$ cat config.mk
export PLATFORM = ihp-sg13g2
export DESIGN_NAME = downsample_engine
export DESIGN_NICKNAME = d
export VERILOG_FILES = /design/src/rtl/downsample_pkg.sv /design/src/rtl/downsample_engine_tick_gen.sv /design/src/rtl/downsample_engine.sv
export SDC_FILE = /design/constraint.sdc
export NUM_CORES = 1
export LEC_CHECK = 0
export BUFFER_PORTS_ARGS = -buffer_cell sg13g2_buf_2
export CORE_ASPECT_RATIO = 0.7
export CORE_UTILIZATION = 40
export CTS_BUF_LIST = sg13g2_buf_4
export DETAILED_ROUTE_END_ITERATION = 16
export GPL_ROUTABILITY_DRIVEN = 1
export HOLD_SLACK_MARGIN = 0.05
export PLACE_DENSITY = 0.59
export SLEW_MARGIN = 0
export SYNTH_ARGS = -nofsm -noshare
export SYNTH_HDL_FRONTEND = slang
export SYNTH_HIERARCHICAL = 1
export SYNTH_SLANG_ARGS = --single-unit
export TNS_END_PERCENT = 100
$ cat constraint.sdc
create_clock -name clk -period 3.2 [get_ports clk]
set_clock_uncertainty 0.1 [all_clocks]
set_input_delay 0.16 -clock clk [delete_from_list [all_inputs] [get_ports clk]]
set_output_delay 0.16 -clock clk [all_outputs]
set_load 0.1 [all_outputs]
$ cat src/rtl/downsample_pkg.sv
// Shared definitions for the down-sampling engine and the UART loader that
// shares its SRAM.
package downsample_pkg;

    // State encoding kept as plain constants for legacy tool compatibility
    localparam int unsigned ST_W = 3;
    localparam logic [ST_W-1:0] ST_IDLE     = 3'd0;
    localparam logic [ST_W-1:0] ST_RD_ADDR  = 3'd1;
    localparam logic [ST_W-1:0] ST_RD_DATA  = 3'd2;
    localparam logic [ST_W-1:0] ST_WR_SETUP = 3'd3;
    localparam logic [ST_W-1:0] ST_WR_PULSE = 3'd4;

    localparam logic MODE_AVG = 1'b0;
    localparam logic MODE_DEC = 1'b1;

    // SRAM pin values whenever the engine does not own the bus
    localparam logic CE_IDLE     = 1'b1;
    localparam logic OE_IDLE     = 1'b1;
    localparam logic WE_IDLE     = 1'b1;
    localparam logic UB_IDLE     = 1'b1;
    localparam logic LB_IDLE     = 1'b1;
    localparam logic BUS_OE_IDLE = 1'b0;

    function automatic logic is_pow2(input int unsigned v);
        return (v != 0) && ((v & (v - 1)) == 0);
    endfunction

endpackage

$ cat src/rtl/downsample_engine_tick_gen.sv
// Free-running divider producing the SRAM step enable; tick marks the last
// clk of each CLK_DIV period and is held high when CLK_DIV is 1.
module tick_gen #(
    parameter int unsigned CLK_DIV = 10
) (
    input  logic clk,
    input  logic rst_n,
    output logic tick
);
    localparam int unsigned CNT_W = (CLK_DIV > 1) ? $clog2(CLK_DIV) : 1;
    localparam logic [CNT_W-1:0] CNT_MAX = CNT_W'(CLK_DIV - 1);

    logic [CNT_W-1:0] cnt;

    always_ff @(posedge clk or negedge rst_n) begin
        if (!rst_n)              cnt <= '0;
        else if (cnt == CNT_MAX) cnt <= '0;
        else                     cnt <= cnt + CNT_W'(1);
    end

    assign tick = (cnt == CNT_MAX);

endmodule

$ cat src/rtl/downsample_engine.sv
// Hardwired image down-sampler: box-average or decimate an IMG_W x IMG_H
// 8-bit image held in SRAM and write the reduced image back to SRAM.
module downsample_engine
    import downsample_pkg::*;
#(
    parameter int unsigned IMG_W   = 256,
    parameter int unsigned IMG_H   = 256,
    parameter int unsigned FACTOR  = 2,
    parameter int unsigned ADDR_W  = 20,
    parameter int unsigned CLK_DIV = 10
) (
    input  logic              clk,
    input  logic              rst_n,
    input  logic              start,
    input  logic              abort,
    input  logic              mode,
    input  logic [ADDR_W-1:0] src_base,
    input  logic [ADDR_W-1:0] dst_base,
    output logic              busy,
    output logic              done,
    output logic [ADDR_W-1:0] sram_address,
    output logic [15:0]       sram_wdata,
    input  logic [15:0]       sram_rdata,
    output logic              bus_oe,
    output logic              chip_en,
    output logic              output_enable,
    output logic              data_enable,
    output logic              UB,
    output logic              LB
);
    localparam int unsigned LOG2F = $clog2(FACTOR);
    localparam int unsigned OW    = IMG_W / FACTOR;
    localparam int unsigned OH    = IMG_H / FACTOR;
    localparam int unsigned ACC_W = 8 + 2 * LOG2F;
    localparam int unsigned KW    = (LOG2F > 0) ? LOG2F : 1;
    localparam int unsigned XW    = (OW > 1) ? $clog2(OW) : 1;
    localparam int unsigned YW    = (OH > 1) ? $clog2(OH) : 1;
    localparam logic [KW-1:0] KMAX = KW'(FACTOR - 1);
    localparam logic [XW-1:0] XMAX = XW'(OW - 1);
    localparam logic [YW-1:0] YMAX = YW'(OH - 1);

    if ((IMG_W % FACTOR) != 0 || (IMG_H % FACTOR) != 0 || !is_pow2(FACTOR)
        || FACTOR < 2 || FACTOR > 8) begin : g_cfg_check
        $error("downsample_engine: IMG_W/IMG_H must be multiples of a power-of-two FACTOR in 2..8");
    end

    logic              tick;
    logic [ST_W-1:0]   state, state_nxt;
    logic              pending, pending_nxt;
    logic              mode_q, mode_nxt;
    logic [ADDR_W-1:0] src_q, src_nxt, dst_q, dst_nxt;
    logic [KW-1:0]     kx, kx_nxt, ky, ky_nxt;
    logic [XW-1:0]     ox, ox_nxt;
    logic [YW-1:0]     oy, oy_nxt;
    logic [ACC_W-1:0]  acc, acc_nxt;
    logic              accept, kernel_last, out_last;
    logic              busy_nxt, done_nxt;
    logic [ADDR_W-1:0] rd_addr, wr_addr, addr_nxt;
    logic [7:0]        result;
    logic [15:0]       wdata_nxt;
    logic              bus_oe_nxt, ce_nxt, oe_nxt, we_nxt, ub_nxt, lb_nxt;
    logic              unused_rdata_hi;

    assign unused_rdata_hi = ^sram_rdata[15:8];

    tick_gen #(.CLK_DIV(CLK_DIV)) u_tick_gen (
        .clk   (clk),
        .rst_n (rst_n),
        .tick  (tick)
    );

    // Next-state, counter/accumulator update and SRAM pin decode
    always_comb begin
        state_nxt   = state;
        pending_nxt = pending;
        mode_nxt    = mode_q;
        src_nxt     = src_q;
        dst_nxt     = dst_q;
        kx_nxt      = kx;
        ky_nxt      = ky;
        ox_nxt      = ox;
        oy_nxt      = oy;
        acc_nxt     = acc;
        done_nxt    = 1'b0;
        accept      = start && !busy && !abort;
        kernel_last = (mode_q == MODE_DEC) || (kx == KMAX && ky == KMAX);
        out_last    = (ox == XMAX) && (oy == YMAX);

        if (accept) begin
            pending_nxt = 1'b1;
            mode_nxt    = mode;
            src_nxt     = src_base;
            dst_nxt     = dst_base;
        end

        if (abort) begin
            state_nxt   = ST_IDLE;
            pending_nxt = 1'b0;
            kx_nxt      = '0;
            ky_nxt      = '0;
            ox_nxt      = '0;
            oy_nxt      = '0;
            acc_nxt     = '0;
        end else if (tick) begin
            case (state)
                ST_IDLE: begin
                    if (pending_nxt) begin
                        state_nxt   = ST_RD_ADDR;
                        pending_nxt = 1'b0;
                        kx_nxt      = '0;
                        ky_nxt      = '0;
                        ox_nxt      = '0;
                        oy_nxt      = '0;
                        acc_nxt     = '0;
                    end
                end
                ST_RD_ADDR: state_nxt = ST_RD_DATA;
                ST_RD_DATA: begin
                    acc_nxt = (mode_q == MODE_DEC) ? ACC_W'(sram_rdata[7:0])
                                                   : acc + ACC_W'(sram_rdata[7:0]);
                    if (kernel_last) begin
                        state_nxt = ST_WR_SETUP;
                        kx_nxt    = '0;
                        ky_nxt    = '0;
                    end else begin
                        state_nxt = ST_RD_ADDR;
                        if (kx == KMAX) begin
                            kx_nxt = '0;
                            ky_nxt = ky + KW'(1);
                        end else begin
                            kx_nxt = kx + KW'(1);
                        end
                    end
                end
                ST_WR_SETUP: state_nxt = ST_WR_PULSE;
                ST_WR_PULSE: begin
                    acc_nxt = '0;
                    if (out_last) begin
                        state_nxt = ST_IDLE;
                        done_nxt  = 1'b1;
                        ox_nxt    = '0;
                        oy_nxt    = '0;
                    end else begin
                        state_nxt = ST_RD_ADDR;
                        if (ox == XMAX) begin
                            ox_nxt = '0;
                            oy_nxt = oy + YW'(1);
                        end else begin
                            ox_nxt = ox + XW'(1);
                        end
                    end
                end
                default: state_nxt = ST_IDLE;
            endcase
        end

        busy_nxt = (state_nxt != ST_IDLE) || pending_nxt;

        // Addresses wrap silently at ADDR_W bits
        rd_addr = src_nxt
                + ((ADDR_W'(oy_nxt) << LOG2F) + ADDR_W'(ky_nxt)) * ADDR_W'(IMG_W)
                + (ADDR_W'(ox_nxt) << LOG2F) + ADDR_W'(kx_nxt);
        wr_addr = dst_nxt + ADDR_W'(oy_nxt) * ADDR_W'(OW) + ADDR_W'(ox_nxt);
        result  = (mode_q == MODE_DEC) ? acc_nxt[7:0] : 8'(acc_nxt >> (2 * LOG2F));

        addr_nxt   = '0;
        wdata_nxt  = '0;
        bus_oe_nxt = BUS_OE_IDLE;
        ce_nxt     = CE_IDLE;
        oe_nxt     = OE_IDLE;
        we_nxt     = WE_IDLE;
        ub_nxt     = UB_IDLE;
        lb_nxt     = LB_IDLE;
        case (state_nxt)
            ST_RD_ADDR, ST_RD_DATA: begin
                addr_nxt = rd_addr;
                ce_nxt   = 1'b0;
                oe_nxt   = 1'b0;
                lb_nxt   = 1'b0;
            end
            ST_WR_SETUP, ST_WR_PULSE: begin
                addr_nxt   = wr_addr;
                wdata_nxt  = {8'h00, result};
                bus_oe_nxt = 1'b1;
                ce_nxt     = 1'b0;
                ub_nxt     = 1'b0;
                lb_nxt     = 1'b0;
                we_nxt     = (state_nxt != ST_WR_PULSE);
            end
            default: ;
        endcase
    end

    always_ff @(posedge clk or negedge rst_n) begin
        if (!rst_n) begin
            state         <= ST_IDLE;
            pending       <= 1'b0;
            mode_q        <= MODE_AVG;
            src_q         <= '0;
            dst_q         <= '0;
            kx            <= '0;
            ky            <= '0;
            ox            <= '0;
            oy            <= '0;
            acc           <= '0;
            busy          <= 1'b0;
            done          <= 1'b0;
            sram_address  <= '0;
            sram_wdata    <= '0;
            bus_oe        <= BUS_OE_IDLE;
            chip_en       <= CE_IDLE;
            output_enable <= OE_IDLE;
            data_enable   <= WE_IDLE;
            UB            <= UB_IDLE;
            LB            <= LB_IDLE;
        end else begin
            state         <= state_nxt;
            pending       <= pending_nxt;
            mode_q        <= mode_nxt;
            src_q         <= src_nxt;
            dst_q         <= dst_nxt;
            kx            <= kx_nxt;
            ky            <= ky_nxt;
            ox            <= ox_nxt;
            oy            <= oy_nxt;
            acc           <= acc_nxt;
            busy          <= busy_nxt;
            done          <= done_nxt;
            sram_address  <= addr_nxt;
            sram_wdata    <= wdata_nxt;
            bus_oe        <= bus_oe_nxt;
            chip_en       <= ce_nxt;
            output_enable <= oe_nxt;
            data_enable   <= we_nxt;
            UB            <= ub_nxt;
            LB            <= lb_nxt;
        end
    end

endmodule
# After elaboration in Yosys (flattened, before gate mapping)
# Index checks and enable logic that the tools add are counted.
# word_totals
mem_count	0
elab_cells	111
latch_bits	0
output_inout_bits	44
regBits	118
romBits	0
ram_bits	0
# op_classes
n_mux	54
reduce_logical	13
bitwise	0
div	0
order_cmp	0
n_shift	0
multipliers	0
n_addsub	12
n_eq_ne	12
# op_table
op	n
$mux 7	10
$mux 10	4
$mux 20	2
$pmux 20 s2	1
$pmux 10 s3	1
$pmux 7 s2	2
$mux 1	24
$add 20x1->20	1
$add 20x14->20	1
$add 20x17->20	1
$add 20x7->20	1
$add 20x8->20	1
$mux 8	2
$pmux 3 s5	1
$add 7x1->7 const B	2
$eq 7x7->1 const B	2
$eq 3x2->1 const B	4
$add 10x8->10	1
$add 8x1->9	1
$mux 3	3
$eq 3x1->1 const B	2
$eq 3x3->1 const B	2
$add 4x1->4 const B	1
$eq 4x4->1 const B	1
12 further kinds	20

# Logic depth before layout (Yosys ltp)
# Gate-level depths: netlist of the first run.
# logic_depth
depth_word	13
depth_mapped	18

# Cells and area by module
# Netlist of the first run, hierarchy kept.
# by_module_without_submodules
module	cells_each	area_per_inst_um2	instances	seq_area_each_um2
downsample_engine	798	12235.7	1	5192.8
tick_gen	18	323.0	1	196.0

# Worst setup path after synthesis of the first run
# No wires, ideal clock.
# synth_timing
path_type	reg-to-reg
startpoint	register busy
endpoint	register sram_address[19]
path_stages_with_launch	15
arrival_ps	2361
path_slack_ps	620
setup_time_ps	119
path_cell_list	dfrbpq_1 nor2b_2 a21o_1 buf_8 nand2_1 a221oi_1 xnor2_1 or3_1 nor4_1 a221oi_1 o21ai_1 a21oi_2 or3_1 xnor2_1 a21o_1
# synth_between
elab_chain_cells	13
word_cells_on_any_way	39
classes_between	6 x add/sub; 4 x eq/ne; 24 x mux; 5 x reduce/logical
# synth_rtl
item	line	rtl
from (decl)	downsample_engine.sv:19	output logic busy,
from (signal assigned)	downsample_engine.sv:227	busy <= busy_nxt;
$logic_not 1->1 (*)	downsample_engine.sv:85	accept = start && !busy && !abort;
$logic_and 1x1->1 (*) (2 in a row)	downsample_engine.sv:85	
$mux 1	downsample_engine.sv:89	if (accept) begin
$mux 1 or $mux 7 (tied branches)	downsample_engine.sv:107	if (pending_nxt) begin
$pmux 1 s2 or $pmux 7 s2 (tied branches)	downsample_engine.sv:105	case (state)
$mux 1 or $mux 7 (tied branches)	downsample_engine.sv:104	end else if (tick) begin
$mux 1 or $mux 7 (tied branches)	downsample_engine.sv:96	if (abort) begin
$add 8x1->9	downsample_engine.sv:161	+ ((ADDR_W'(oy_nxt) << LOG2F) + ADDR_W'(ky_nxt)) * ADDR_W'(IMG_W)
$add 20x17->20	downsample_engine.sv:161	
$add 20x8->20	downsample_engine.sv:162	+ (ADDR_W'(ox_nxt) << LOG2F) + ADDR_W'(kx_nxt);
$add 20x1->20	downsample_engine.sv:162	
$pmux 20 s2 (*)	downsample_engine.sv:174	case (state_nxt)
via addr_nxt[19]	downsample_engine.sv:58	logic [ADDR_W-1:0] rd_addr, wr_addr, addr_nxt;
to (signal assigned)	downsample_engine.sv:229	sram_address <= addr_nxt;
to (decl)	downsample_engine.sv:21	output logic [ADDR_W-1:0] sram_address,
# Mark *: on every way through the listed nets, which the timed path passes. The rest lies on a longest branch.
# A chain may end at the register's enable or synchronous reset.

# Worst setup path after layout of the first run
# layout_timing
startpoint	register u_tick_gen.cnt[1]
endpoint	register sram_address[19]
# layout_between
elab_chain_cells	8
word_cells_on_any_way	24
classes_between	6 x add/sub; 5 x eq/ne; 11 x mux; 2 x reduce/logical
# layout_rtl
item	line	rtl
from (decl)	downsample_engine_tick_gen.sv:13	logic [CNT_W-1:0] cnt;
from (signal assigned)	downsample_engine_tick_gen.sv:18	else cnt <= cnt + CNT_W'(1);
$eq 4x4->1 (*)	downsample_engine_tick_gen.sv:21	assign tick = (cnt == CNT_MAX);
via tick	downsample_engine.sv:47	logic tick;
$mux 1 or $mux 7 (tied branches)	downsample_engine.sv:104	
$mux 1 or $mux 7 (tied branches)	downsample_engine.sv:96	
$add 8x1->9	downsample_engine.sv:161	
$add 20x17->20	downsample_engine.sv:161	
$add 20x8->20	downsample_engine.sv:162	
$add 20x1->20	downsample_engine.sv:162	
$pmux 20 s2 (*)	downsample_engine.sv:174	
via addr_nxt[19]	downsample_engine.sv:58	
# Marks and branches as above.

==> Flow_metrics.wiki, run 1 <==
{| class="wikitable"
! Metric !! Value
|-
| Outcome || finished with violations
|-
| Violations in the final reports || max-fanout violations
|-
| Root Buffer Master || buf_4
|-
| Final-stage net count || 1,042
|-
| Buffer and inverter count on the worst path || 3
|-
| Top cells by area in the synthesized netlist || dfrbpq_1, xnor2_1, mux2_1
|-
| Netlist area before placement || 0.0126 mm2
|-
| Top Ports || 105
|-
| Number of DRC markers after the initial detailed-route iteration || 245
|-
| Tightest hold margin || 0.0805 ns
|-
| Final Hold Vio Count || 0
|-
| Final cycle utilization of the critical path || 0.903
|-
| Number of well taps || 0
|-
| Distinct cell type count of the synthesized netlist || 42
|-
| Crit path max-delay family || compound AO/OA/AOI/OAI gates
|-
| Startpoint of the worst-slack reg-to-reg timing path || u_tick_gen/cnt[1]
|-
| Critical Path Start Type || flip-flop
|-
| DR WL Metal4 || 533 um
|-
| Routed Metal3 length || 13,200 um
|-
| Area share of the leading cell type in the synthesized netlist || 0.429
|-
| Number of antenna violations at the first check in global routing || 0
|-
| Synthesized area per cell || 15.4 um2
|-
| Cell Chain, Critical Path || nand2b_1 -> nor3_2 -> buf_2 -> nand2_1 -> o21ai_1 -> a221oi_1 -> buf_1 -> nand3_1 -> nand4_1 -> buf_2 -> a221oi_1 -> nand2_1 -> a221oi_1 -> o21ai_1 -> a21oi_2 -> or3_1 -> xnor2_1 -> a21o_1
|-
| Clock tree from TritonCTS || done
|-
| Max-fanout violation count || 1
|-
| Min Clock Period, post-route || 2.89 ns
|-
| Fraction of final layout cells sized beyond drive strength 1 || 0.144
|-
| Clock transition at the register clock pins on the worst setup and hold paths after CTS || 0.05 ns
|-
| Metal2 WL || 12,200 um
|-
| Dominant combinational cell family by area after synthesis || simple AND/OR/NAND/NOR gates
|-
| Ys Warns || 4
|-
| # clock sinks || 110
|-
| Standard-cell rows || 38
|-
| Vias || 5,884
|-
| Detail Placement HPWL || 20,900 um
|-
| Yosys top cell by area || dfrbpq_1
|-
| Number of DRC violations after detailed routing || 0
|-
| Weighted congestion reported at the end of routability-driven placement || 0.494
|-
| Leakage power summed over all cells || 1080 nW
|-
| Number of global-route vias before repair || 6,420
|-
| Worst flop-to-flop path endpoint || sram_address[19]
|-
| Endpoint of the worst hold-timing path || acc[0]
|-
| Post-synthesis mux area share || 0.0542
|-
| Length of the first detailed-routing pass in iterations || 4
|-
| Transition at the pin with the smallest max-transition slack || 0.438 ns
|-
| Number of antenna diodes || 0
|-
| Yosys reg bits || 110
|-
| Post-synthesis sequential area ratio || 0.429
|-
| Worst slew margin relative to its limit || 0.825
|-
| Clock Tree Buf Depth || 2
|-
| Via/cell ratio || 6.00
|-
| Largest net degree at the start of global routing || 17
|-
| First-pass GRT wire length || 41,100 um
|-
| Starting utilization of the core area || 0.414
|-
| Clock Latency Late Sink || 0.30 ns
|-
| Crit path arrival time || 2.97 ns
|-
| Final Setup Violations || 0
|-
| Remaining global-route overflow || 0
|-
| Depth of the CTS H-tree || 4
|-
| Most repeated library cell on the critical path || a221oi_1
|-
| Core region area || 0.0303 mm2
|-
| Total placed cells including tap cells || 925
|-
| Number of antenna-violating nets in the routed design || 0
|-
| Number of fillers in the final layout || 1,859
|-
| Cell Count, Final, Fillers Out || 981
|-
| Setup slack, reg-to-reg || 0.31 ns
|-
| Die span in y || 183 um
|-
| Number of instances in the synthesized netlist || 816
|-
| Cell at the slowest stage of the critical path || dfrbpq_1
|-
| Total routing usage reported by global routing || 0.0770
|-
| Worst Path Max Fanout || 7
|-
| Count leader, synth || dfrbpq_1
|-
| Routed WL per cell || 26.5 um
|-
| Largest incremental delay on the critical path || 0.22 ns
|-
| Number of clock buffers inserted by TritonCTS || 17
|-
| Maximum clock rate || 0.346 GHz
|-
| Die area || 0.0452 mm2
|-
| Required @ worst endpoint || 3.28 ns
|-
| Horizontal die dimension || 247 um
|-
| Power density relative to cell area || 205 mW/mm2
|-
| Worst hold path cell count || 4
|-
| Type of the worst setup path || reg2reg
|-
| Maximum resistive drop on vdd || 3.71 mV
|-
| Number of cells on the worst reg-to-reg path || 18
|-
| Xor and xnor fraction of the mapped netlist area || 0.0717
|-
| Startpoint of the tightest hold check path || sram_rdata[0]
|-
| Max-cap check violation count || 0
|-
| Hold Path Class || in2reg
|-
| Routed wire length || 26,000 um
|-
| Compound-gate portion of the synthesized area || 0.146
|-
| Count of final max-slew check failures || 0
|-
| Most used flip-flop cell after synthesis || dfrbpq_1
|-
| Input/output buffers || 88
|-
| Area delta synth->final || 12.7%
|-
| Worst Setup End Kind || flip-flop
|-
| Post-synth top cells || dfrbpq_1, nand2_1, nor2_1, o21ai_1, inv_1
|-
| Fraction of the mapped netlist area in simple logic gates || 0.226
|}
## flip-flops by register name, indices dropped and copies added, names as in the netlist, 3 cells and up
register / count
oy: 7
acc: 10
sram_address: 20
ox: 7
u_tick_gen/cnt: 4
dst_q: 20
src_q: 20
state: 3
sram_wdata: 8
## power breakdown
group,switching (mW),internal (mW)
clock network,0.290,0.197
registers,0.0153,1.96
logic,0.250,0.185
## area by class of cell
type                       instances  area, um2  share of cell area
clock buffer                      17        247              0.0174
timing repair buffer             193       1880               0.133
inverter                          56        310              0.0219
tie                                8       58.1             0.00410
sequential                       110       5390               0.381
multi-input combinational        595       6260               0.442
clock inverter                     2       10.9            0.000769
## worst reg2reg max path, stage by stage (launching register included)
cell and delay (ns):
dfrbpq_1 0.22, nand2b_1 0.13, nor3_2 0.13, buf_2 0.16, nand2_1 0.13, o21ai_1 0.11, a221oi_1 0.16, buf_1 0.17
nand3_1 0.08, nand4_1 0.13, buf_2 0.14, a221oi_1 0.18, nand2_1 0.12, a221oi_1 0.21, o21ai_1 0.15, a21oi_2 0.12
or3_1 0.13, xnor2_1 0.09, a21o_1 0.11
## how the worst max path moves through the flow
stage / start / endpoint / cells past startpoint
6_report: u_tick_gen/cnt[1] / sram_address[19] / 18
5_1_grt: u_tick_gen/cnt[1] / sram_address[19] / 18
4_1_cts: u_tick_gen/cnt[1] / sram_address[19] / 15
3_5_place_dp: u_tick_gen/cnt[1] / sram_address[19] / 15
3_3_place_gp: u_tick_gen/cnt[1] / sram_address[19] / 15
2_1_floorplan: busy / sram_address[19] / 14
## layer usage
| layer | vias to the layer above | track usage | part of all wire |
|---|---|---|---|
| Metal2 | 2636 | 0.165 | 0.47 |
| Metal5 | - | 0 | 0.0027 |
| Metal4 | 2 | 0.000196 | 0.021 |
| Metal3 | 81 | 0.144 | 0.51 |
| Metal1 | 3165 | - | - |
## logic make-up (layout without fill, tap and decap cells)
kind of cell,Yosys count,count (layout)
DFF,110,110
buffers and inverters,110,268
and+or+nand+nor,321,321
xor gates and xnor gates,62,62
muxes,37,37
other,1,8
AOI/OAI and AO/OA,175,175
## stage by stage
stage | worst slack, ns | setup TNS, ns | power [mW] | area (um2) | utilization
2_1_floorplan | 0.620 | 0 | 2.31 | 12600 | -
4_1_cts | 0.134 | 0 | 2.92 | 14100 | 0.465
3_5_place_dp | 0.141 | 0 | 2.41 | 13300 | 0.438
6_report | 0.311 | 0 | 2.90 | 14200 | 0.466
3_3_place_gp | 0.236 | 0 | 2.41 | 13300 | 0.438
5_1_grt | -0.00134 | -0.00134 | 3.02 | 14200 | 0.466
## placed cells by master, fill, tap and decap left out, types with 9 or more instances in the layout
cell / instances
dfrbpq_1: 110
buf_2: 93
nand2_1: 77
nor2_1: 73
buf_1: 66
o21ai_1: 59
inv_1: 55
a21oi_1: 51
xnor2_1: 46
dlygate4sd3_1: 34
mux2_1: 32
nor3_1: 26
and2_1: 26
a21o_1: 24
nand2b_1: 23
nand3_1: 22
a22oi_1: 17
buf_4: 17
a221oi_1: 16
xor2_1: 16
nand4_1: 12
or2_1: 10
nor2b_1: 9
## repair_timing
action | CTS | global route
hold buffers | 33 | 1
setup endpoints to repair | 0 | 8
resized for setup | 0 | 3
setup buffers | 0 | 3
endpoints found under the hold margin | 35 | 1
Power figures use the tool's default switching activity.
==> inputs of run 2 (changes only) <==
- MAX_ROUTING_LAYER: unset -> Metal4
- SKIP_LAST_GASP: unset -> 1
==> Flow_metrics.wiki, run 2 (synthesized netlist as in run 1, its figures left out) <==
{| class="wikitable"
! Metric !! Value
|-
| Storage cell area || 0.00539 mm2
|-
| Top Ports || 105
|-
| Critical Path Start Type || flip-flop
|-
| Standard-cell rows || 38
|-
| Final-stage net count || 1,041
|-
| Number of antenna-violating nets in the routed design || 0
|-
| Endpoint of the worst hold-timing path || src_q[6]
|-
| First-pass GRT wire length || 41,100 um
|-
| Leakage power summed over all cells || 1080 nW
|-
| Total routing usage reported by global routing || 0.107
|-
| Detail Placement HPWL || 20,900 um
|-
| Worst slew margin relative to its limit || 0.821
|-
| Die span in y || 183 um
|-
| Vias || 5,856
|-
| Crit path max-delay family || simple AND/OR/NAND/NOR gates
|-
| Most frequent standard cell in the layout excluding fill and tap cells || dfrbpq_1
|-
| Area delta synth->final || 12.6%
|-
| Crit path arrival time || 3.02 ns
|-
| Clock power frac || 0.169
|-
| Worst Path Max Fanout || 5
|-
| Clock tree from TritonCTS || done
|-
| Core region area || 0.0303 mm2
|-
| Min Clock Period, post-route || 2.94 ns
|-
| Largest registers || dst_q: 20 flops, sram_address: 20 flops, src_q: 20 flops
|-
| Outcome || finished with violations
|-
| Buffer and inverter count on the worst path || 2
|-
| Remaining global-route overflow || 0
|-
| Total placed cells including tap cells || 925
|-
| Worst Setup End Kind || flip-flop
|-
| Depth of the CTS H-tree || 4
|-
| Internal power of the cells || 2.34 mW
|-
| Cell at the slowest stage of the critical path || a221oi_1
|-
| Startpoint of the worst-slack reg-to-reg timing path || u_tick_gen/cnt[1]
|-
| Max-fanout violation count || 1
|-
| Commonest cells after routing, fill and taps aside || dfrbpq_1, buf_2, nand2_1
|-
| Type of the worst setup path || reg2reg
|-
| Worst flop-to-flop path endpoint || sram_address[19]
|-
| Hold Path Class || in2reg
|-
| Input/output buffers || 88
|-
| Clock Tree Buf Depth || 2
|-
| Cell Chain, Critical Path || nand2b_1 -> nor3_2 -> and2_1 -> nand3_1 -> a221oi_1 -> a221oi_1 -> or4_1 -> a221oi_1 -> buf_2 -> a21oi_1 -> nand3b_1 -> a221oi_1 -> buf_2 -> nor2_2 -> or4_1 -> o21ai_1 -> a21o_1
|-
| Starting utilization of the core area || 0.414
|-
| Root Buffer Master || buf_4
|-
| Routed WL per cell || 26.5 um
|-
| Horizontal die dimension || 247 um
|-
| Cell Count, Final, Fillers Out || 980
|-
| Startpoint of the tightest hold check path || src_base[6]
|-
| Sw Pwr || 559 uW
|-
| Largest net degree at the start of global routing || 17
|-
| Instance area at placement || 0.0133 mm2
|-
| Clock Latency Late Sink || 0.30 ns
|-
| Final Hold Vio Count || 0
|-
| # clock sinks || 110
|-
| Total Neg Setup Slack || 0 ns
|-
| Number of antenna diodes || 0
|-
| Die area || 0.0452 mm2
|-
| Transition at the pin with the smallest max-transition slack || 0.450 ns
|-
| Max-cap check violation count || 0
|-
| Weighted congestion reported at the end of routability-driven placement || 0.610
|-
| Number of fillers in the final layout || 1,859
|-
| Sw Ratio || 0.192
|-
| Worst hold path cell count || 4
|-
| Number of global-route vias before repair || 6,457
|-
| Setup slack, reg-to-reg || 0.26 ns
|-
| Clock transition at the register clock pins on the worst setup and hold paths after CTS || 0.06 ns
|-
| Final cycle utilization of the critical path || 0.918
|-
| Count of final max-slew check failures || 0
|-
| Sequential group share of total power || 0.681
|-
| Number of clock buffers inserted by TritonCTS || 17
|-
| Maximum resistive drop on vdd || 3.71 mV
|-
| Violations in the final reports || max-fanout violations
|-
| Routed wire length || 26,000 um
|-
| Length of the first detailed-routing pass in iterations || 4
|-
| Most repeated library cell on the critical path || a221oi_1
|-
| Number of DRC violations after detailed routing || 0
|-
| Maximum clock rate || 0.340 GHz
|-
| Final Setup Violations || 0
|-
| Via/cell ratio || 5.98
|-
| Required @ worst endpoint || 3.28 ns
|-
| Fraction of final layout cells sized beyond drive strength 1 || 0.143
|-
| Post-Layout Inst Area || 0.0141 mm2
|-
| Largest incremental delay on the critical path || 0.27 ns
|-
| Number of antenna violations at the first check in global routing || 0
|-
| Number of well taps || 0
|-
| Overall power of the completed layout || 2.90 mW
|-
| Number of cells on the worst reg-to-reg path || 17
|-
| Number of DRC markers after the initial detailed-route iteration || 209
|-
| Multi-input gate area in the final layout || 0.00625 mm2
|-
| Combinational fraction of design power || 0.150
|-
| Power density relative to cell area || 205 mW/mm2
|}
[run 2: routing by layer]
layer,global-route usage,wire length [um],vias to the layer above
Metal1,-,-,3163
Metal2,0.164,12500,2626
Metal3,0.144,13300,67
Metal4,0.000196,256,0
Metal5,-,0,-
[run 2: cell type report]
| type | instances | area share |
|---|---|---|
| sequential | 110 | 0.381 |
| clock buffer | 17 | 0.0175 |
| tie | 8 | 0.00411 |
| clock inverter | 2 | 0.000770 |
| inverter | 56 | 0.0219 |
| multi-input combinational | 595 | 0.442 |
| timing repair buffer | 192 | 0.132 |
[run 2: repair_timing]
action | CTS | global route
endpoints found under the setup margin | 0 | 8
hold endpoints to repair | 35 | 1
hold buffers | 33 | 1
setup buffers | 0 | 2
resized for setup | 0 | 2
[run 2: worst register-to-register path, delay by kind of cell, from the launching register on]
kind / cells / stage delay (ns)
compound gates: 7 / 1.02
simple gates: 8 / 1.23
flops: 1 / 0.22
buf+inv: 2 / 0.25
[run 2: worst max-delay path by stage]
stage | from | end | cells after the start
floorplan | busy | sram_address[19] | 14
global placement | u_tick_gen/cnt[1] | sram_address[19] | 15
detailed placement | u_tick_gen/cnt[1] | sram_address[19] | 15
CTS | u_tick_gen/cnt[1] | sram_address[19] | 15
global route | u_tick_gen/cnt[1] | sram_address[19] | 17
finish | u_tick_gen/cnt[1] | sram_address[19] | 17
[run 2: power by group through the flow]
stage | clock network, mW | registers, mW | logic (mW)
final | 0.490 | 1.98 | 0.436
after detailed placement | 0 | 2.01 | 0.407
after CTS | 0.507 | 1.98 | 0.437
after floorplan | 0 | 2.01 | 0.306
after global placement | 0 | 2.00 | 0.407
after global routing | 0.555 | 1.98 | 0.484
[run 2: stage by stage]
step / hold WS (ns) / utilization / setup WS [ns]
3_5_place_dp: 0.195 / 0.438 / 0.141
3_3_place_gp: 0.191 / 0.438 / 0.236
5_1_grt: 0.0579 / 0.466 / -0.0332
2_1_floorplan: 0.157 / - / 0.620
4_1_cts: 0.0539 / 0.465 / 0.134
6_report: 0.0799 / 0.466 / 0.263
==> inputs of run 3 (changes only) <==
- BUFFER_PORTS_ARGS: -buffer_cell sg13g2_buf_2 -> -buffer_cell sg13g2_buf_4
==> Flow_metrics.wiki, run 3 (synthesized netlist as in run 1, its figures left out) <==
{| class="wikitable"
! Metric !! Value
|-
| Largest registers || dst_q: 20 flops, sram_address: 20 flops, src_q: 20 flops
|-
| Number of well taps || 0
|-
| Multi-input gate area in the final layout || 0.00625 mm2
|-
| Starting utilization of the core area || 0.414
|-
| Clock tree from TritonCTS || done
|-
| Number of fillers in the final layout || 1,813
|-
| Area delta synth->final || 17.7%
|-
| Hold Path Class || in2reg
|-
| Core region area || 0.0303 mm2
|-
| Instance area at placement || 0.0139 mm2
|-
| Total Neg Setup Slack || 0 ns
|-
| Clock Latency Late Sink || 0.31 ns
|-
| Length of the first detailed-routing pass in iterations || 4
|-
| Crit path max-delay family || compound AO/OA/AOI/OAI gates
|-
| Horizontal die dimension || 247 um
|-
| Input/output buffers || 88
|-
| Remaining global-route overflow || 0
|-
| Setup repair after global routing missed its margin || no
|-
| Number of antenna diodes || 0
|-
| First-pass GRT wire length || 41,000 um
|-
| Critical Path Start Type || flip-flop
|-
| Final Hold Vio Count || 0
|-
| Commonest cells after routing, fill and taps aside || dfrbpq_1, buf_4, buf_1
|-
| Final-stage net count || 1,059
|-
| Total routing usage reported by global routing || 0.107
|-
| Standard-cell rows || 38
|-
| Cell Chain, Critical Path || nand2b_1 -> nor3_1 -> buf_2 -> buf_1 -> nand2_1 -> o21ai_1 -> a221oi_1 -> buf_1 -> buf_1 -> nand3_1 -> nand4_1 -> buf_4 -> a221oi_1 -> nand2_1 -> a221oi_1 -> o21ai_1 -> a21oi_2 -> or3_1 -> xnor2_1 -> a21o_1
|-
| Crit path arrival time || 3.04 ns
|-
| Routed WL per cell || 26.1 um
|-
| Most frequent standard cell in the layout excluding fill and tap cells || dfrbpq_1
|-
| Worst slew margin relative to its limit || 0.859
|-
| Maximum clock rate || 0.339 GHz
|-
| Setup slack, reg-to-reg || 0.25 ns
|-
| Violations in the final reports || max-fanout violations
|-
| Final Setup Violations || 0
|-
| Startpoint of the tightest hold check path || sram_rdata[5]
|-
| Weighted congestion reported at the end of routability-driven placement || 0.607
|-
| Min Clock Period, post-route || 2.95 ns
|-
| Number of DRC markers after the initial detailed-route iteration || 201
|-
| Worst hold path cell count || 4
|-
| Worst flop-to-flop path endpoint || sram_address[19]
|-
| Max-cap check violation count || 0
|-
| Number of DRC violations after detailed routing || 0
|-
| Top Ports || 105
|-
| Count of final max-slew check failures || 0
|-
| Via/cell ratio || 5.91
|-
| Startpoint of the worst-slack reg-to-reg timing path || u_tick_gen/cnt[1]
|-
| Storage cell area || 0.00539 mm2
|-
| Fraction of final layout cells sized beyond drive strength 1 || 0.139
|-
| Power density relative to cell area || 198 mW/mm2
|-
| Endpoint of the worst hold-timing path || acc[5]
|-
| Worst Setup End Kind || flip-flop
|-
| Max-fanout violation count || 1
|-
| # clock sinks || 110
|-
| Vias || 5,896
|-
| Cell Count, Final, Fillers Out || 998
|-
| Number of global-route vias before repair || 6,482
|-
| Type of the worst setup path || reg2reg
|-
| Required @ worst endpoint || 3.29 ns
|-
| Number of antenna violations at the first check in global routing || 0
|-
| Tightest hold margin || 0.0692 ns
|-
| Cell at the slowest stage of the critical path || dfrbpq_1
|-
| Final cycle utilization of the critical path || 0.921
|-
| Clock transition at the register clock pins on the worst setup and hold paths after CTS || 0.05 ns
|-
| Worst Path Max Fanout || 7
|-
| Die span in y || 183 um
|-
| Total placed cells including tap cells || 938
|-
| Routed wire length || 26,000 um
|-
| Fraction of the core area covered by cells at the end of the flow || 0.487
|-
| Number of antenna-violating nets in the routed design || 0
|-
| Buffer and inverter count on the worst path || 5
|-
| Clock Tree Buf Depth || 2
|-
| Number of cells on the worst reg-to-reg path || 20
|-
| Largest incremental delay on the critical path || 0.22 ns
|-
| Post-Layout Inst Area || 0.0148 mm2
|-
| Root Buffer Master || buf_4
|-
| Depth of the CTS H-tree || 4
|-
| Leakage power summed over all cells || 1050 nW
|-
| Transition at the pin with the smallest max-transition slack || 0.353 ns
|-
| Die area || 0.0452 mm2
|-
| Number of clock buffers inserted by TritonCTS || 17
|-
| Maximum resistive drop on vdd || 6.70 mV
|-
| Largest net degree at the start of global routing || 17
|-
| Outcome || finished with violations
|-
| Detail Placement HPWL || 20,900 um
|}
run 3: changes by cell type in the layout (fill, tap and decap cells not counted), sizes merged:
cell / previous run / this run
buf: 175 / 190
dlygate4sd3: 34 / 37
run 3: worst min-delay path, delay by kind of cell:
family | cells | cell delay (ns)
AOI/OAI and AO/OA | 1 | 0.07
and+or+nand+nor | 1 | 0.07
buffers and inverters | 1 | 0.06
xor gates and xnor gates | 1 | 0.07
run 3: metrics by stage:
stage / power (mW) / setup slack (ns)
global placement: 2.43 / 0.256
floorplan: 2.31 / 0.620
detailed placement: 2.43 / 0.203
global route: 3.05 / 0.0213
CTS: 2.95 / 0.190
finish: 2.93 / 0.252
run 3: per-layer routing:
layer   global-route usage  up-vias  wire length [um]
Metal5                   -        -                 0
Metal3               0.143       44             13300
Metal1                   -     3198                 -
Metal4                   0        0               228
Metal2               0.168     2654             12500
run 3: final cells by class:
| type | instances | area share |
|---|---|---|
| inverters | 56 | 0.0210 |
| flip-flops and latches | 110 | 0.365 |
| clock buffers | 17 | 0.0167 |
| multi-input cells | 595 | 0.423 |
| tie cells | 8 | 0.00393 |
| repair buffers | 210 | 0.170 |
| clock inverters | 2 | 0.000737 |
run 3: how the worst max path moves through the flow:
| stage | from | endpoint | slack [ns] | cells after the start |
|---|---|---|---|---|
| 5_1_grt | u_tick_gen/cnt[1] | sram_address[15] | 0.02 | 20 |
| 6_report | u_tick_gen/cnt[1] | sram_address[19] | 0.25 | 20 |
| 3_3_place_gp | u_tick_gen/cnt[1] | sram_address[19] | 0.26 | 16 |
| 3_5_place_dp | u_tick_gen/cnt[1] | sram_address[19] | 0.20 | 16 |
| 4_1_cts | u_tick_gen/cnt[1] | sram_address[19] | 0.19 | 18 |
| 2_1_floorplan | busy | sram_address[19] | 0.62 | 14 |
run 3: report_power, final:
| part | total (mW) | internal, mW | switching (mW) |
|---|---|---|---|
| Sequential | 1.98 | 1.96 | 0.0166 |
| Combinational | 0.453 | 0.202 | 0.250 |
| Clock | 0.500 | 0.197 | 0.302 |
run 3: repair_timing:
item / CTS / global route
hold buffers: 37 / 0
setup buffers: 0 / 4
hold endpoints to repair: 37 / 0
setup endpoints to repair: 0 / 3
resized for setup: 0 / 1
